This design was run with modified .lib files in place of the original ASAP7 PDK's. Gate delays, capacitances and power were changed (see the excerpt below), so these are not the results of the original ASAP7. The PDK's .lef, .gds and wire RC files are unchanged.

===== src/rtl/tdm_demux_pkg.sv =====
// Shared types and defaults for the two-channel TDM demultiplexer.
//   state_e   : lock state machine encoding (HUNT, EXPECT_B, EXPECT_A)
//   DEF_WIDTH : default sample width
//   DEF_ERR_W : default sync-error counter width
package tdm_demux_pkg;

  localparam int DEF_WIDTH = 8;
  localparam int DEF_ERR_W = 8;

  typedef enum logic [1:0] {
    HUNT     = 2'd0,
    EXPECT_B = 2'd1,
    EXPECT_A = 2'd2
  } state_e;

endpackage


===== src/rtl/tdm_demux2_sat_counter.sv =====
// Saturating up-counter used as the sync-error counter of tdm_demux2.
// Only compiled when TDM_DEMUX_ERRCNT_EN is defined, matching the single
// place it is instantiated.
//   clk   : rising-edge clock
//   rst_n : asynchronous active-low reset, clears count
//   inc   : add one this cycle (ignored once saturated)
//   count : current count, sticks at all-ones
`ifdef TDM_DEMUX_ERRCNT_EN
module sat_counter #(
  parameter int W = 8
) (
  input  logic         clk,
  input  logic         rst_n,
  input  logic         inc,
  output logic [W-1:0] count
);

  logic [W-1:0] count_q;
  logic [W-1:0] count_d;

  always_comb begin
    count_d = count_q;
    if (inc && (count_q != {W{1'b1}})) begin
      count_d = count_q + {{(W-1){1'b0}}, 1'b1};
    end
  end

  always_ff @(posedge clk or negedge rst_n) begin
    if (!rst_n) begin
      count_q <= '0;
    end else begin
      count_q <= count_d;
    end
  end

  assign count = count_q;

endmodule
`endif


===== src/rtl/tdm_demux2.sv =====
// Two-channel TDM demultiplexer with frame-sync lock state machine.
// Splits an interleaved A,B,A,B stream into held per-channel outputs with
// one-cycle update strobes; in_sync marks channel A samples.
// Optional feature macro: TDM_DEMUX_ERRCNT_EN adds the saturating err_cnt
// output (ERR_W bits) counting sync_err pulses.
//   clk, rst_n          : clock, asynchronous active-low reset
//   in_data/valid/sync  : incoming sample stream (no backpressure)
//   out_a, out_a_valid  : last channel A sample and its update pulse
//   out_b, out_b_valid  : last channel B sample and its update pulse
//   pair_valid          : out_a/out_b now hold one frame's A/B pair
//   locked              : aligned to the frame (not hunting)
//   sync_err            : framing violation pulse
//   err_cnt             : saturating sync_err count (macro only)
//
// state    | meaning
// HUNT     | not aligned; waiting for a sample with in_sync
// EXPECT_B | A captured; next valid sample should be B
// EXPECT_A | pair complete; next valid sample should be A
module tdm_demux2
  import tdm_demux_pkg::*;
#(
  parameter int WIDTH = DEF_WIDTH
`ifdef TDM_DEMUX_ERRCNT_EN
  , parameter int ERR_W = DEF_ERR_W
`endif
) (
  input  logic             clk,
  input  logic             rst_n,
  input  logic [WIDTH-1:0] in_data,
  input  logic             in_valid,
  input  logic             in_sync,
  output logic [WIDTH-1:0] out_a,
  output logic             out_a_valid,
  output logic [WIDTH-1:0] out_b,
  output logic             out_b_valid,
  output logic             pair_valid,
  output logic             locked,
  output logic             sync_err
`ifdef TDM_DEMUX_ERRCNT_EN
  , output logic [ERR_W-1:0] err_cnt
`endif
);

  state_e           state_q, state_d;
  logic             cap_a_d, cap_b_d, err_d;
  logic [WIDTH-1:0] out_a_q, out_b_q;
  logic             a_valid_q, b_valid_q, pair_q, err_q;

  always_comb begin
    state_d = state_q;
    cap_a_d = 1'b0;
    cap_b_d = 1'b0;
    err_d   = 1'b0;
    if (in_valid) begin
      case (state_q)
        HUNT: begin
          // Unsynced samples are silently dropped while hunting.
          if (in_sync) begin
            cap_a_d = 1'b1;
            state_d = EXPECT_B;
          end
        end
        EXPECT_B: begin
          // A second sync restarts the frame on this sample; lock is kept.
          cap_a_d = in_sync;
          cap_b_d = !in_sync;
          err_d   = in_sync;
          state_d = in_sync ? EXPECT_B : EXPECT_A;
        end
        EXPECT_A: begin
          if (in_sync) begin
            cap_a_d = 1'b1;
            state_d = EXPECT_B;
          end else begin
            err_d   = 1'b1;
            state_d = HUNT;
          end
        end
        default: state_d = HUNT;
      endcase
    end
  end

  always_ff @(posedge clk or negedge rst_n) begin
    if (!rst_n) begin
      state_q   <= HUNT;
      out_a_q   <= '0;
      out_b_q   <= '0;
      a_valid_q <= 1'b0;
      b_valid_q <= 1'b0;
      pair_q    <= 1'b0;
      err_q     <= 1'b0;
    end else begin
      state_q   <= state_d;
      if (cap_a_d) out_a_q <= in_data;
      if (cap_b_d) out_b_q <= in_data;
      a_valid_q <= cap_a_d;
      b_valid_q <= cap_b_d;
      // B is only ever captured after an A of the same frame.
      pair_q    <= cap_b_d;
      err_q     <= err_d;
    end
  end

  assign out_a       = out_a_q;
  assign out_b       = out_b_q;
  assign out_a_valid = a_valid_q;
  assign out_b_valid = b_valid_q;
  assign pair_valid  = pair_q;
  assign sync_err    = err_q;
  assign locked      = (state_q != HUNT);

`ifdef TDM_DEMUX_ERRCNT_EN
  sat_counter #(
    .W (ERR_W)
  ) u_err_cnt (
    .clk   (clk),
    .rst_n (rst_n),
    .inc   (err_d),
    .count (err_cnt)
  );
`endif

endmodule

===== config.mk =====
export PLATFORM = asap7
export DESIGN_NAME = tdm_demux2
export DESIGN_NICKNAME = d
export VERILOG_FILES = /design/src/rtl/tdm_demux_pkg.sv /design/src/rtl/tdm_demux2_sat_counter.sv /design/src/rtl/tdm_demux2.sv
export SDC_FILE = /design/constraint.sdc
export NUM_CORES = 1
export LEC_CHECK = 0
export ABC_AREA = 1
export BUFFER_PORTS_ARGS = -buffer_cell BUFx3_ASAP7_75t_R
export CAP_MARGIN = 10
export CORE_ASPECT_RATIO = 1.5
export CORE_MARGIN = 1.2
export CORE_UTILIZATION = 45
export CORNER = TC
export CTS_BUF_LIST = BUFx16f_ASAP7_75t_R
export DETAILED_ROUTE_END_ITERATION = 6
export PLACE_DENSITY = 0.77
export RECOVER_POWER = 25
export SLEW_MARGIN = 20
export SYNTH_ARGS = -nofsm -noshare
export SYNTH_HDL_FRONTEND = slang
export SYNTH_SLANG_ARGS = --single-unit
export TC_NLDM_LIB_FILES = /design/modified/asap7sc7p5t_AO_RVT_TT_nldm_211120.lib /design/modified/asap7sc7p5t_INVBUF_RVT_TT_nldm_220122.lib /design/modified/asap7sc7p5t_OA_RVT_TT_nldm_211120.lib /design/modified/asap7sc7p5t_SIMPLE_RVT_TT_nldm_211120.lib /design/modified/asap7sc7p5t_SEQ_RVT_TT_nldm_220123.lib

===== constraint.sdc =====
# times in ps, capacitances in fF
create_clock -name clk -period 240 [get_ports clk]
set_clock_uncertainty 20 [all_clocks]
set_input_delay 24 -clock clk [delete_from_list [all_inputs] [get_ports clk]]
set_output_delay 24 -clock clk [all_outputs]
set_load 5 [all_outputs]

===== asap7_excerpts/config.mk =====
# Some lines of asap7/config.mk
# A value set with ?= is a default, which the design's own settings replace.
export DONT_USE_CELLS          = *x1p*_ASAP7* *xp*_ASAP7*
export DONT_USE_CELLS          += SDF* ICG*
export MIN_ROUTING_LAYER       ?= M2
export MIN_CLK_ROUTING_LAYER   ?= M4
export MAX_ROUTING_LAYER       ?= M7

===== asap7_excerpts/tech.lef =====
# Some lines of asap7/lef/asap7_tech_1x_201209.lef
LAYER M2
  TYPE ROUTING ;
  DIRECTION HORIZONTAL ;
  WIDTH 0.018 ;
  PITCH 0.045 0.036 ;
END M2
LAYER M3
  TYPE ROUTING ;
  DIRECTION VERTICAL ;
  PITCH 0.036 ;
  WIDTH 0.018 ;
END M3
LAYER M4
  TYPE ROUTING ;
  DIRECTION HORIZONTAL ;
  PITCH 0.048 ;
  WIDTH 0.024 ;
END M4
LAYER M5
  TYPE ROUTING ;
  DIRECTION VERTICAL ;
  PITCH 0.048 ;
  WIDTH 0.024 ;
END M5
LAYER M6
  TYPE ROUTING ;
  DIRECTION HORIZONTAL ;
  PITCH 0.064 ;
  WIDTH 0.032 ;
END M6
LAYER M7
  TYPE ROUTING ;
  DIRECTION VERTICAL ;
  PITCH 0.064 ;
  WIDTH 0.032 ;
  TYPE ROUTING ;
  DIRECTION VERTICAL ;
END M7
# Some lines of asap7/lef/asap7sc7p5t_28_R_1x_220121a.lef
SITE asap7sc7p5t
  CLASS CORE ;
  SIZE 0.054 BY 0.270 ;
END asap7sc7p5t

===== asap7_excerpts/setRC.tcl =====
# Some lines of asap7/setRC.tcl
# kohm/um and fF/um, for estimates until the routed wires are extracted.
set_layer_rc -layer M2 -resistance 4.62311E-02 -capacitance 1.84542E-01
set_layer_rc -layer M3 -resistance 3.63251E-02 -capacitance 1.53955E-01
set_layer_rc -layer M4 -resistance 2.03083E-02 -capacitance 1.89434E-01
set_layer_rc -layer M5 -resistance 1.93005E-02 -capacitance 1.71593E-01
set_layer_rc -layer M6 -resistance 1.18619E-02 -capacitance 1.76146E-01
set_layer_rc -layer M7 -resistance 1.25311E-02 -capacitance 1.47030E-01
set_wire_rc -signal -resistance 3.23151E-02 -capacitance 1.73323E-01
set_wire_rc -clock -resistance 5.13971E-02 -capacitance 1.44549E-01

===== asap7_excerpts/modified/cells.lib =====
/* modified .lib: these are not the original PDK's values */
/* An excerpt, not the whole library; the values are the modified ones that the flow read. It holds,
   for a selection of cell families, the type with the most total area after synthesis (run 1). It
   also covers part of the worst setup path after layout (run 1). Some of that path's arcs have
   their delay table, with only the index points near the path's slews and loads. The other tables
   are samples, cut to their first index points. Units and nominal conditions, the same in each
   file, are given once. Everything else is left out. */
/* /design/modified/asap7sc7p5t_INVBUF_RVT_TT_nldm_220122.lib (modified) */
library (asap7sc7p5t_INVBUF_RVT_TT_nldm_211120) {
  delay_model : table_lookup;
  capacitive_load_unit (1,ff);
  leakage_power_unit : "1pW";
  time_unit : "1ps";
  voltage_unit : "1V";
  nom_voltage : 0.7;
  lu_table_template (delay_template_7x7_x1) {
    variable_1 : input_net_transition;
    variable_2 : total_output_net_capacitance;
  }
  power_lut_template (power_template_7x7_x1) {
    variable_1 : input_transition_time;
    variable_2 : total_output_net_capacitance;
  }
  cell (BUFx6f_ASAP7_75t_R) {
    area : 0.1458;
    leakage_power () {
      value : 339.696;
    }
    pin (Y) {
      direction : output;
      function : "A";
      timing () {
        related_pin : "A";
        timing_sense : positive_unate;
        timing_type : combinational;
        cell_rise (delay_template_7x7_x1) {
          index_1 ("5, 10");
          index_2 ("2.88, 5.76");
          values ( \
            "14.6889, 17.1104", \
            "16.4199, 18.8364" \
          );
        }
      }
    }
    pin (A) {
      direction : input;
      capacitance : 1.25098;
      rise_capacitance : 1.24976;
      fall_capacitance : 1.25098;
    }
  }
  cell (INVx1_ASAP7_75t_R) {
    area : 0.04374;
    leakage_power () {
      value : 25.5794;
    }
    pin (Y) {
      direction : output;
      function : "!A";
      timing () {
        related_pin : "A";
        timing_sense : negative_unate;
        timing_type : combinational;
        cell_rise (delay_template_7x7_x1) {
          index_1 ("40, 80");
          index_2 ("0.72, 1.44, 2.88, 5.76");
          values ( \
            "14.5916, 19.2497, 26.2596, 37.1646", \
            "19.6079, 26.1547, 36.0289, 50.5172" \
          );
        }
      }
      internal_power () {
        related_pin : "A";
        rise_power (power_template_7x7_x1) {
          index_1 ("5, 10, 20");
          index_2 ("0.72, 1.44, 2.88");
          values ( \
            "0.0996923, 0.102301, 0.104063", \
            "0.0953143, 0.0977752, 0.0985287", \
            "0.0937793, 0.0953348, 0.0984271" \
          );
        }
      }
    }
    pin (A) {
      direction : input;
      capacitance : 0.700519;
      rise_capacitance : 0.700519;
      fall_capacitance : 0.700201;
    }
  }
}
/* /design/modified/asap7sc7p5t_OA_RVT_TT_nldm_211120.lib (modified) */
library (asap7sc7p5t_OA_RVT_TT_nldm_211120) {
  lu_table_template (delay_template_7x7_x1) {
    variable_1 : input_net_transition;
    variable_2 : total_output_net_capacitance;
  }
  power_lut_template (power_template_7x7_x1) {
    variable_1 : input_transition_time;
    variable_2 : total_output_net_capacitance;
  }
  cell (OAI21x1_ASAP7_75t_R) {
    area : 0.11664;
    leakage_power () {
      value : 77.0468;
    }
    pin (Y) {
      direction : output;
      function : "(!A1 * !A2) + (!B)";
      timing () {
        related_pin : "A2";
        timing_sense : negative_unate;
        timing_type : combinational;
        cell_fall (delay_template_7x7_x1) {
          index_1 ("40, 80");
          index_2 ("0.72, 1.44, 2.88");
          values ( \
            "11.3903, 13.7181, 17.8002", \
            "14.5013, 17.6164, 22.7479" \
          );
        }
      }
      internal_power () {
        related_pin : "B";
        when : "(!A1 * A2)";
        rise_power (power_template_7x7_x1) {
          index_1 ("5, 10, 20");
          index_2 ("0.72, 1.44, 2.88");
          values ( \
            "0.43182, 0.436458, 0.443911", \
            "0.419242, 0.427642, 0.430695", \
            "0.413776, 0.416231, 0.425915" \
          );
        }
      }
    }
    pin (A1) {
      direction : input;
      capacitance : 0.967788;
      rise_capacitance : 0.967788;
      fall_capacitance : 0.954434;
    }
    pin (A2) {
      direction : input;
      capacitance : 0.828672;
      rise_capacitance : 0.828672;
      fall_capacitance : 0.828607;
    }
    pin (B) {
      direction : input;
      capacitance : 1.0881;
      rise_capacitance : 1.08624;
      fall_capacitance : 1.0881;
    }
  }
}
/* /design/modified/asap7sc7p5t_SIMPLE_RVT_TT_nldm_211120.lib (modified) */
library (asap7sc7p5t_SIMPLE_RVT_TT_nldm_211120) {
  lu_table_template (delay_template_7x7_x1) {
    variable_1 : input_net_transition;
    variable_2 : total_output_net_capacitance;
  }
  cell (NAND2x1_ASAP7_75t_R) {
    area : 0.08748;
    leakage_power () {
      value : 48.3548;
    }
    pin (Y) {
      direction : output;
      function : "(!A) + (!B)";
    }
    pin (A) {
      direction : input;
      capacitance : 1.23773;
      rise_capacitance : 1.23773;
      fall_capacitance : 1.19246;
    }
    pin (B) {
      direction : input;
      capacitance : 1.23791;
      rise_capacitance : 1.23605;
      fall_capacitance : 1.23791;
    }
  }
  cell (NAND2x2_ASAP7_75t_R) {
    area : 0.1458;
    pin (Y) {
      direction : output;
      function : "(!A) + (!B)";
      timing () {
        related_pin : "A";
        timing_sense : negative_unate;
        timing_type : combinational;
        cell_rise (delay_template_7x7_x1) {
          index_1 ("40, 80, 160");
          index_2 ("5.76, 11.52");
          values ( \
            "35.2947, 48.0907", \
            "48.2309, 64.149", \
            "66.4335, 88.5832" \
          );
        }
      }
    }
    pin (A) {
      direction : input;
      capacitance : 2.40256;
      rise_capacitance : 2.40256;
      fall_capacitance : 2.30943;
    }
    pin (B) {
      direction : input;
      capacitance : 2.5494;
      rise_capacitance : 2.54767;
      fall_capacitance : 2.5494;
    }
  }
  cell (NOR2x1_ASAP7_75t_R) {
    area : 0.08748;
    leakage_power () {
      value : 45.1345;
    }
    pin (Y) {
      direction : output;
      function : "(!A * !B)";
      timing () {
        related_pin : "B";
        timing_sense : negative_unate;
        timing_type : combinational;
        cell_fall (delay_template_7x7_x1) {
          index_1 ("10, 20, 40, 80");
          index_2 ("0.72, 1.44, 2.88");
          values ( \
            "12.6852, 16.1584, 23.0227", \
            "16.3549, 20.7677, 27.8138", \
            "21.3896, 27.4042, 36.686", \
            "28.2638, 36.3447, 49.1462" \
          );
        }
      }
    }
    pin (A) {
      direction : input;
      capacitance : 1.1015;
      rise_capacitance : 1.06012;
      fall_capacitance : 1.1015;
    }
    pin (B) {
      direction : input;
      capacitance : 1.1189;
      rise_capacitance : 1.1189;
      fall_capacitance : 1.11618;
    }
  }
  cell (TIEHIx1_ASAP7_75t_R) {
    area : 0.04374;
    leakage_power () {
      value : 0.68393;
    }
    pin (H) {
      direction : output;
      function : "1";
    }
  }
}
/* /design/modified/asap7sc7p5t_SEQ_RVT_TT_nldm_220123.lib (modified) */
library (asap7sc7p5t_SEQ_RVT_TT_nldm_220123) {
  lu_table_template (delay_template_7x7) {
    variable_1 : input_net_transition;
    variable_2 : total_output_net_capacitance;
  }
  power_lut_template (passive_power_template_7x1) {
    variable_1 : input_transition_time;
  }
  cell (DFFASRHQNx1_ASAP7_75t_R) {
    area : 0.37908;
    leakage_power () {
      value : 124.079;
    }
    pin (QN) {
      direction : output;
      function : "IQN";
      timing () {
        related_pin : "CLK";
        timing_sense : non_unate;
        timing_type : rising_edge;
        cell_fall (delay_template_7x7) {
          index_1 ("10, 20");
          index_2 ("2.88, 5.76, 11.52");
          values ( \
            "62.7403, 74.9608, 94.6345", \
            "65.7986, 78.0213, 97.6967" \
          );
        }
      }
    }
    pin (CLK) {
      direction : input;
      capacitance : 0.398093;
      rise_capacitance : 0.398093;
      fall_capacitance : 0.396543;
      internal_power () {
        when : "(!D * !RESETN * !SETN * !QN)";
        rise_power (passive_power_template_7x1) {
          index_1 ("5, 10");
          values ( \
            "0.221622, 0.21921" \
          );
        }
      }
    }
    pin (D) {
      direction : input;
      capacitance : 0.483044;
      rise_capacitance : 0.483044;
      fall_capacitance : 0.480529;
    }
    pin (RESETN) {
      direction : input;
      capacitance : 0.636219;
      rise_capacitance : 0.636219;
      fall_capacitance : 0.634099;
    }
    pin (SETN) {
      direction : input;
      capacitance : 0.928327;
      rise_capacitance : 0.926426;
      fall_capacitance : 0.928327;
    }
    ff (IQN,IQNN) {
      clear : "!SETN";
      clocked_on : "CLK";
      next_state : "!D";
      preset : "!RESETN";
    }
  }
}

The following results are with the modified .lib, not the original.
Use of the excerpt's cells after synthesis (run 1) --
Instances and area:
- DFFASRHQNx1 | number 21, area 7.961 um^2
- OAI21x1 | number 35, area 4.082 um^2
- INVx1 | number 31, area 1.356 um^2
- NAND2x1 | number 5, area 0.437 um^2
- BUFx6f | number 2, area 0.292 um^2
- NOR2x1 | number 2, area 0.175 um^2
- NAND2x2 | number 1, area 0.146 um^2
- TIEHIx1 | number 1, area 0.044 um^2
- types not in the excerpt (6) | number 6, area 0.642 um^2
- all cells | number 104, area 15.134 um^2

Worst setup path after layout (run 1), arc by arc --
Extracted parasitics: loads include the wires, and delays are computed at the effective capacitance, not at the whole load.
Start of the path: path kind register to register, clock arrival at the launching flip-flop 36.4 ps
Arcs:
- DFFASRHQNx1 | arc CLK->QN, edges rise->fall, wire delay to the input 0.0 ps, input transition 10.3 ps, fanout 5, load capacitance 5.54 fF, arc delay 73.7 ps
- INVx1 | arc A->Y, edges fall->rise, wire delay to the input 0.7 ps, input transition 52.0 ps, fanout 2, load capacitance 2.70 fF, arc delay 28.0 ps
- NOR2x1 | arc B->Y, edges rise->fall, wire delay to the input 0.4 ps, input transition 33.7 ps, fanout 1, load capacitance 2.52 fF, arc delay 31.6 ps
- NAND2x2 | arc A->Y, edges fall->rise, wire delay to the input 0.3 ps, input transition 44.7 ps, fanout 10, load capacitance 9.91 fF, arc delay 45.9 ps
- OAI21x1 | arc A2->Y, edges rise->fall, wire delay to the input 1.0 ps, input transition 62.2 ps, fanout 1, load capacitance 0.69 fF, arc delay 13.0 ps
At the end point: arrival time 231.2 ps, data required time 249.9 ps, slack 18.7 ps

The following results are with the modified .lib, not the original.
==> flow_summary.json, run 1 <==
{
  "outcome": "finished clean",
  "routed_wl_um": 300,
  "synth_top_area_share_pct": 52.6,
  "irDropWorstVdd_v": 0.00818,
  "ys_ff_latch": 21,
  "grt_use_total_pct": 5.74,
  "worstPathCellList": "INVx1 > NOR2x1 > NAND2x2 > OAI21x1",
  "power.density_mw_per_mm2": 17800,
  "fin_crit_sh_pct": 92.2,
  "setup_viol": 0,
  "maxCapViolations": 0,
  "clockRootBuffer": "BUFx16f",
  "portBuffers": 32,
  "die_w_um": 7.14,
  "crit_buf_inv": 1,
  "fmax_mhz": 4520,
  "arrival_ps": 231,
  "row_count": 25,
  "p_leak_nw": 9.15,
  "grt_pass1_wl_um": 487,
  "endpoint": "out_b[2]",
  "clockBufferDepth": 2,
  "hold_ws_ps": 1.71,
  "grt-ovfl-total": 0,
  "syn_inst": 104,
  "reg2reg_to": "out_b[2]",
  "num_vias": 1093,
  "cts_tree": "built",
  "synthTopCellsByCount": "OAI21x1, INVx1, DFFASRHQNx1, NAND2x1",
  "pin_count": 33,
  "clkTransAtPathRegs_ps": 10,
  "crit_path_end_kind": "flip-flop",
  "final_nets": 183,
  "synth_area_sq_um": 15.1,
  "core_sq_um": 31.3,
  "drc": 0,
  "cp_data_required_time_ps": 250,
  "grt_pass1_vias": 1081,
  "clock_sinks": 21,
  "worst_slew_margin_rel_pct": 63.7,
  "synthTopCellsByArea": "DFFASRHQNx1, OAI21x1, INVx1",
  "die_height_um": 9.50,
  "post_cts.repair.setup_buffers": 0,
  "hp-class": "in -> reg",
  "drt_iter0_drc": 18,
  "crit_fanout": 10,
  "initial_core_util_pct": 48.3,
  "place_congestion": 0.494,
  "avgViaCountPerCell": 4.97,
  "crit_start": "state_q[1]",
  "synth_most_common_cell": "OAI21x1",
  "yosys.area.top_type": "DFFASRHQNx1",
  "ys_types": 14,
  "synth.avg_cell_area_sq_um": 0.146,
  "cts-buffers-inserted": 3,
  "antenna_left": 0,
  "cts.repair.resized": 0,
  "fin_crit_ps": 221,
  "dieArea_sq_um": 67.8,
  "ys.warnings.count": 1,
  "slowest_stage": "DFFASRHQNx1",
  "grt_start_max_net_pins": 22,
  "synthArstFlopShare_pct": 100,
  "reg2reg_from": "state_q[1]",
  "crit_path_max_incr_delay_ps": 74,
  "hold_violations": 0,
  "antenna_cells": 0,
  "clock_latency_ps": 36,
  "ctsHtreeMaxLevel": 1,
  "synth_ff_type": "DFFASRHQNx1",
  "grt_setup_unrepaired": "no",
  "wire_per_inst_um": 1.36,
  "cts_hold_buf": 12,
  "synth-seq-area-share_pct": 52.6,
  "crit_family": "simple AND/OR/NAND/NOR gates",
  "tns_ps": 0,
  "final_util_pct": 69.7,
  "r2r_setup_slack_ps": 19,
  "drt-pass1-iter-count": 2,
  "crit_type": "reg -> reg",
  "worst_setup_path_start_kind": "flip-flop",
  "path_depth": 4,
  "worst_slew_pin_slew_ps": 116,
  "reg2regPathDepth": 4,
  "drv_slew": 0,
  "dpl.hpwl_um": 222,
  "area_growth_pct": 44.4,
  "post-place-ws_ps": 21.3,
  "worst_slack_ps": 18.7,
  "layout-drive-gt1-share_pct": 31.2
}
-- worst register-to-register path: stages (launching register included) --
cell and delay [ps]:
DFFASRHQNx1 74, INVx1 29, NOR2x1 32, NAND2x2 46
OAI21x1 14
-- metrics by stage --
| stage | cells | instance area, sq um | power (mW) |
|---|---|---|---|
| 6_report | 220 | 21.9 | 0.388 |
| 5_1_grt | 220 | 21.9 | 0.399 |
| 4_1_cts | 220 | 21.9 | 0.390 |
| 3_5_place_dp | 204 | 20.0 | 0.236 |
| 3_3_place_gp | 204 | 20.0 | 0.235 |
| 2_1_floorplan | 124 | 16.0 | 0.189 |
-- worst min path at each step --
| stage | start | end | cells after the start | slack (ps) |
|---|---|---|---|---|
| 6_report | in_valid | state_q[1] | 3 | 2 |
| 3_3_place_gp | rst_n | out_a[5] | 1 | 12 |
| 5_1_grt | in_valid | state_q[1] | 3 | 1 |
| 2_1_floorplan | rst_n | out_a[0] | 0 | -15 |
| 4_1_cts | in_valid | state_q[1] | 3 | 0.8 |
| 3_5_place_dp | rst_n | out_a[2] | 1 | 12 |
-- layout make-up --
type,count,area [sq um]
sequential,21,7.96
multi-input combinational,45,5.13
inverter,33,1.55
clock buffer,3,0.962
tie,21,0.919
tap,50,1.46
timing repair buffer,46,3.83
clock inverter,1,0.0437
fill,166,9.49
-- kinds of logic (layout without fill, tap and decap cells) --
group / after synthesis / after routing / share of synthesized area (%)
AOI/OAI and AO/OA: 36 / 36 / 27.9
buffers and inverters: 37 / 83 / 13.2
DFF: 21 / 21 / 52.6
other: 1 / 21 / 0.289
and+or+nand+nor: 9 / 9 / 5.97
-- power by group --
part,switching [mW],internal (mW),total [mW]
registers,0.00772,0.0886,0.0963
clock network,0.0370,0.113,0.150
logic,0.0832,0.0584,0.142
-- sequential cells by signal (all words and copies together) (netlist names) --
signal / flops
out_a_valid: 1
pair_valid: 1
out_a: 8
state_q: 2
out_b: 8
sync_err: 1
-- routing by layer --
layer	part of all wire [%]	track usage (%)	vias up	wire length, um
M1	-	-	421	-
M2	33	11.7	585	98
M3	51	11.5	64	153
M4	8.3	1.55	23	25
M5	7.3	3.25	0	22
M6	0	0	0	0
M7	0	0	-	0
-- placed cells by master, fill, tap and decap left out --
master | netlist | layout
OAI21x1 | 35 | 35
BUFx3 | 1 | 33
INVx1 | 31 | 32
DFFASRHQNx1 | 21 | 21
TIEHIx1 | 1 | 21
BUFx2 | 1 | 13
NAND2x1 | 5 | 5
BUFx16f | 0 | 3
NOR2x1 | 2 | 2
OAI22x1 | 1 | 1
INVx4 | 1 | 1
NAND2x2 | 1 | 1
NOR2x2 | 1 | 1
INVx5 | 1 | 1
Power figures use the tool's default switching activity.
==> run 2, diff against run 1 <==
--- a/config.mk
+++ b/config.mk
@@ -14,7 +14,7 @@
 export CORNER = TC
 export CTS_BUF_LIST = BUFx16f_ASAP7_75t_R
 export DETAILED_ROUTE_END_ITERATION = 6
-export PLACE_DENSITY = 0.77
+export PLACE_DENSITY = 0.8
 export RECOVER_POWER = 25
 export SLEW_MARGIN = 20
 export SYNTH_ARGS = -nofsm -noshare
==> constraint.sdc (replaced) <==
# times in ps, capacitances in fF
create_clock -name clk -period 189 [get_ports clk]
set_clock_uncertainty 20 [all_clocks]
set_input_delay 18.9 -clock clk [delete_from_list [all_inputs] [get_ports clk]]
set_output_delay 18.9 -clock clk [all_outputs]
set_load 10 [all_outputs]
The following results are with the modified .lib, not the original.
==> flow_summary.json, run 2 (same netlist as run 1, synthesis figures left out) <==
{
  "violations": "negative setup slack",
  "worst_slew_pin_slew_ps": 97.9,
  "regArea_sq_um": 7.96,
  "crit_fanout": 2,
  "wl_m4_um": 19,
  "hold_violations": 0,
  "fin_crit_ps": 196,
  "final_nets": 197,
  "area_growth_pct": 54.1,
  "grt_setup_unrepaired": "yes",
  "power.density_mw_per_mm2": 24000,
  "layout-drive-gt1-share_pct": 38.0,
  "drc": 0,
  "drv_slew": 0,
  "place_congestion": 0.477,
  "grt_use_total_pct": 6.32,
  "crit_type": "reg -> out",
  "power.total_uw": 559,
  "setup_viol": 20,
  "fmax_mhz": 5110,
  "grt_pass1_wl_um": 540,
  "cp_data_required_time_ps": 150,
  "pin_count": 33,
  "reg2reg_from": "state_q[1]",
  "final_cell_mix": "BUFx3, OAI21x1, INVx1",
  "portBuffers": 32,
  "irDropWorstVdd_v": 0.00980,
  "fillers": 161,
  "highest_layer": "M5",
  "p_leak_nw": 10.7,
  "antenna_cells": 0,
  "hp-class": "in -> reg",
  "dpl.hpwl_um": 240,
  "avgViaCountPerCell": 5.03,
  "core_sq_um": 31.3,
  "clock_sinks": 21,
  "crit_start": "state_q[0]",
  "drt_iter0_drc": 22,
  "num_vias": 1178,
  "hold_ws_ps": 0.00827,
  "m3_length_um": 182,
  "arrival_ps": 157,
  "clock_latency_ps": 36,
  "grt_pass1_vias": 1218,
  "die_w_um": 7.14,
  "grt_start_max_net_pins": 22,
  "worst_slack_ps": -6.77,
  "clockRootBuffer": "BUFx16f",
  "clockBufferDepth": 2,
  "ctsHtreeMaxLevel": 1,
  "worst_slew_margin_rel_pct": 69.4,
  "drt-pass1-iter-count": 2,
  "fin_crit_sh_pct": 104,
  "crit_path_end_kind": "output port",
  "final_common_cell": "BUFx3",
  "worst_setup_path_start_kind": "flip-flop",
  "maxCapViolations": 0,
  "clkTransAtPathRegs_ps": 10,
  "m2Wirelength_um": 94,
  "antenna_left": 0,
  "grt-ovfl-total": 0,
  "routed_wl_um": 316,
  "row_count": 25,
  "cts_tree": "built",
  "multi_input_area_sq_um": 5.34,
  "dieArea_sq_um": 67.8,
  "wire_per_inst_um": 1.35,
  "initial_core_util_pct": 48.3,
  "die_height_um": 9.50,
  "min_from": "in_data[6]",
  "cts-buffers-inserted": 3,
  "outcome": "finished with violations"
}
-- run 2: repair_timing --
item / in CTS / in global routing
cloned: 1 / 0
hold buffers: 16 / 0
gates resized for setup: 5 / 0
hold endpoints to repair: 40 / 0
pin swaps: 3 / 2
setup endpoints to repair: 19 / 20
setup buffers: 2 / 0
-- run 2: final timing paths --
path,endpoint,slack (ps),depth (start not counted)
worst max-delay path,locked,-7,3
worst min-delay path,out_a[6],0.008,4
worst max register to register,out_a[3],-4,5
worst min register to register,out_b[3],37,3
max in group asynchronous,state_q[1],123,3
min in group asynchronous,out_a[2],6,3
-- run 2: worst max-delay path: stages, from the launching register on --
cell	delay, ps
DFFASRHQNx1	55
BUFx3	25
NAND2x1	14
BUFx6f	25
-- run 2: final cells by class --
class	count	area share, %
Timing Repair Buffer	59	21.7
Tie cell	21	3.94
Sequential cell	21	34.1
Tap cell	50	6.25
Multi-Input combinational cell	46	22.9
Inverter	33	6.75
Clock buffer	3	4.13
Clock inverter	1	0.250
-- run 2: per-layer routing --
layer | track usage (%) | up-vias
M4 | 1.92 | 26
M2 | 11.2 | 648
M7 | 0 | -
M1 | - | 450
M3 | 14.2 | 54
M6 | 0 | 0
M5 | 3.12 | 0
-- run 2: stage by stage --
| step | TNS [ps] | setup WS (ps) | cells | area (sq um) | utilization, % |
|---|---|---|---|---|---|
| floorplan | -152 | -15.5 | 124 | 16.0 | - |
| global placement | -59.6 | -6.64 | 211 | 20.7 | 66.0 |
| detailed placement | -119 | -11.9 | 211 | 20.7 | 66.0 |
| CTS | -44.0 | -6.76 | 234 | 23.3 | 74.5 |
| global route | -127 | -9.18 | 234 | 23.3 | 74.4 |
| finish | -43.0 | -6.77 | 234 | 23.3 | 74.4 |
-- run 2: power by group --
| group | leakage (nW) | total [mW] | internal (mW) | switching [mW] |
|---|---|---|---|---|
| sequential | 1.50 | 0.120 | 0.112 | 0.00794 |
| combinational | 7.90 | 0.247 | 0.0869 | 0.160 |
| clock | 1.30 | 0.192 | 0.144 | 0.0477 |
| total | 10.7 | 0.559 | 0.343 | 0.216 |
==> run 3, diff against run 2 <==
--- a/config.mk
+++ b/config.mk
@@ -8,7 +8,7 @@
 export ABC_AREA = 1
 export BUFFER_PORTS_ARGS = -buffer_cell BUFx3_ASAP7_75t_R
 export CAP_MARGIN = 10
-export CORE_ASPECT_RATIO = 1.5
+export CORE_ASPECT_RATIO = 1.2
 export CORE_MARGIN = 1.2
 export CORE_UTILIZATION = 45
 export CORNER = TC
The following results are with the modified .lib, not the original.
==> flow_summary.json, run 3 (same netlist as run 1, synthesis figures left out) <==
{
  "outcome": "finished with violations",
  "violations": "negative setup slack",
  "drt_iter0_drc": 5,
  "reg2reg_from": "state_q[1]",
  "irDropWorstVdd_v": 0.0207,
  "hp-class": "in -> reg",
  "crit_type": "reg -> out",
  "slowest_stage": "DFFASRHQNx1",
  "layout-drive-gt1-share_pct": 38.9,
  "worstPathCellList": "BUFx3 > NAND2x2 > BUFx6f",
  "r2r_setup_slack_ps": -5,
  "initial_core_util_pct": 48.6,
  "portBuffers": 32,
  "drt-pass1-iter-count": 2,
  "dpl.hpwl_um": 236,
  "core_sq_um": 31.1,
  "post-place-ws_ps": -12.0,
  "reg2regPathDepth": 5,
  "worst_setup_path_start_kind": "flip-flop",
  "place_congestion": 0.464,
  "crit_buf_inv": 2,
  "cts-buffers-inserted": 3,
  "ctsHtreeMaxLevel": 1,
  "num_vias": 1153,
  "pin_count": 33,
  "layoutNonFillerInstCount": 229,
  "avgViaCountPerCell": 5.03,
  "clkTransAtPathRegs_ps": 10,
  "maxCapViolations": 0,
  "path_depth": 3,
  "crit_path_end_kind": "output port",
  "routed_wl_um": 311,
  "dp.cells": 205,
  "antenna_left": 0,
  "worst_slew_pin_slew_ps": 97.8,
  "reg2reg_to": "out_b[5]",
  "grt-ovfl-total": 0,
  "worst_slew_margin_rel_pct": 69.5,
  "fmax_mhz": 5040,
  "fin_crit_ps": 198,
  "crit_fanout": 3,
  "power.density_mw_per_mm2": 24000,
  "hold_depth": 4,
  "p_leak_nw": 10.8,
  "area_growth_pct": 54.0,
  "clockRootBuffer": "BUFx16f",
  "die_w_um": 7.69,
  "crit_path_max_incr_delay_ps": 59,
  "setup_viol": 20,
  "final_common_cell": "BUFx3",
  "grt_start_max_net_pins": 22,
  "worst_slack_ps": -9.47,
  "min_from": "in_data[5]",
  "drv_slew": 0,
  "final_cell_mix": "BUFx3, OAI21x1, INVx1",
  "grt_use_total_pct": 6.34,
  "final_nets": 198,
  "grt_pass1_vias": 1207,
  "crit_family": "flip-flops",
  "antenna_cells": 0,
  "drc": 0,
  "grt_setup_unrepaired": "yes",
  "arrival_ps": 160,
  "grt_pass1_wl_um": 536,
  "fin_crit_sh_pct": 105,
  "cts_tree": "built",
  "row_count": 22,
  "cp_data_required_time_ps": 150,
  "clock_sinks": 21,
  "wire_per_inst_um": 1.36,
  "clock_latency_ps": 36,
  "clockBufferDepth": 2,
  "die_height_um": 8.75,
  "dieArea_sq_um": 67.3,
  "tns_ps": -76.2,
  "power.total_uw": 559,
  "hold_violations": 0,
  "whs_endpoint": "out_a[5]"
}
==> run 3: cell types whose count changed in the layout (fill, tap and decap cells not counted), sizes merged <==
cell	delta
BUF	+1
==> run 3: how the worst max path moves through the flow <==
stage               start    endpoint
2_1_floorplan  state_q[0]  state_q[0]
3_3_place_gp   state_q[1]  state_q[1]
3_5_place_dp   state_q[1]    out_b[5]
4_1_cts        state_q[1]      locked
5_1_grt        state_q[1]      locked
6_report       state_q[1]      locked
==> run 3: what timing repair did <==
action,in CTS,in global routing
gates resized for setup,5,1
hold buffers,16,0
setup endpoints to repair,19,20
setup buffers,3,0
endpoints found under the hold margin,41,0
pin swaps,3,3
gates cloned,1,0
==> run 3: routing by layer <==
| metal | up-vias | wire, um | GRT usage, % | part of all wire, % |
|---|---|---|---|---|
| M1 | 452 | - | - | - |
| M2 | 612 | 90 | 10.9 | 29 |
| M3 | 63 | 172 | 13.6 | 55 |
| M4 | 26 | 23 | 2.22 | 7.4 |
| M5 | 0 | 25 | 3.97 | 8.0 |
| M6 | 0 | 0 | 0 | 0 |
| M7 | - | 0 | 0 | 0 |
==> run 3: cell type report <==
type	count	area (sq um)
fillers	163	7.81
clock buffers	3	0.962
flip-flops and latches	21	7.96
inverters	33	1.57
well taps	44	1.28
clock inverters	1	0.0583
tie cells	21	0.919
repair buffers	60	5.15
multi-input cells	46	5.39
==> run 3: power by group <==
part	internal, mW	switching [mW]	leakage [nW]
clock	0.144	0.0469	1.30
combinational	0.0882	0.160	8.05
sequential	0.113	0.00792	1.50
==> run 3: stage by stage <==
stage | utilization [%] | hold slack [ps] | cell area [sq um]
detailed placement | 65.9 | 6.53 | 20.5
global placement | 65.9 | 6.23 | 20.5
finish | 74.9 | 1.29 | 23.3
global route | 74.9 | 1.38 | 23.3
floorplan | - | -20.4 | 16.0
CTS | 74.7 | 0.332 | 23.3
==> run 3: worst register-to-register path, stage delays in order (launching register included) <==
cell         delay, ps
DFFASRHQNx1         57
BUFx3               27
INVx3               10
NOR2x2              25
NAND2x2             22
OAI21x1             15
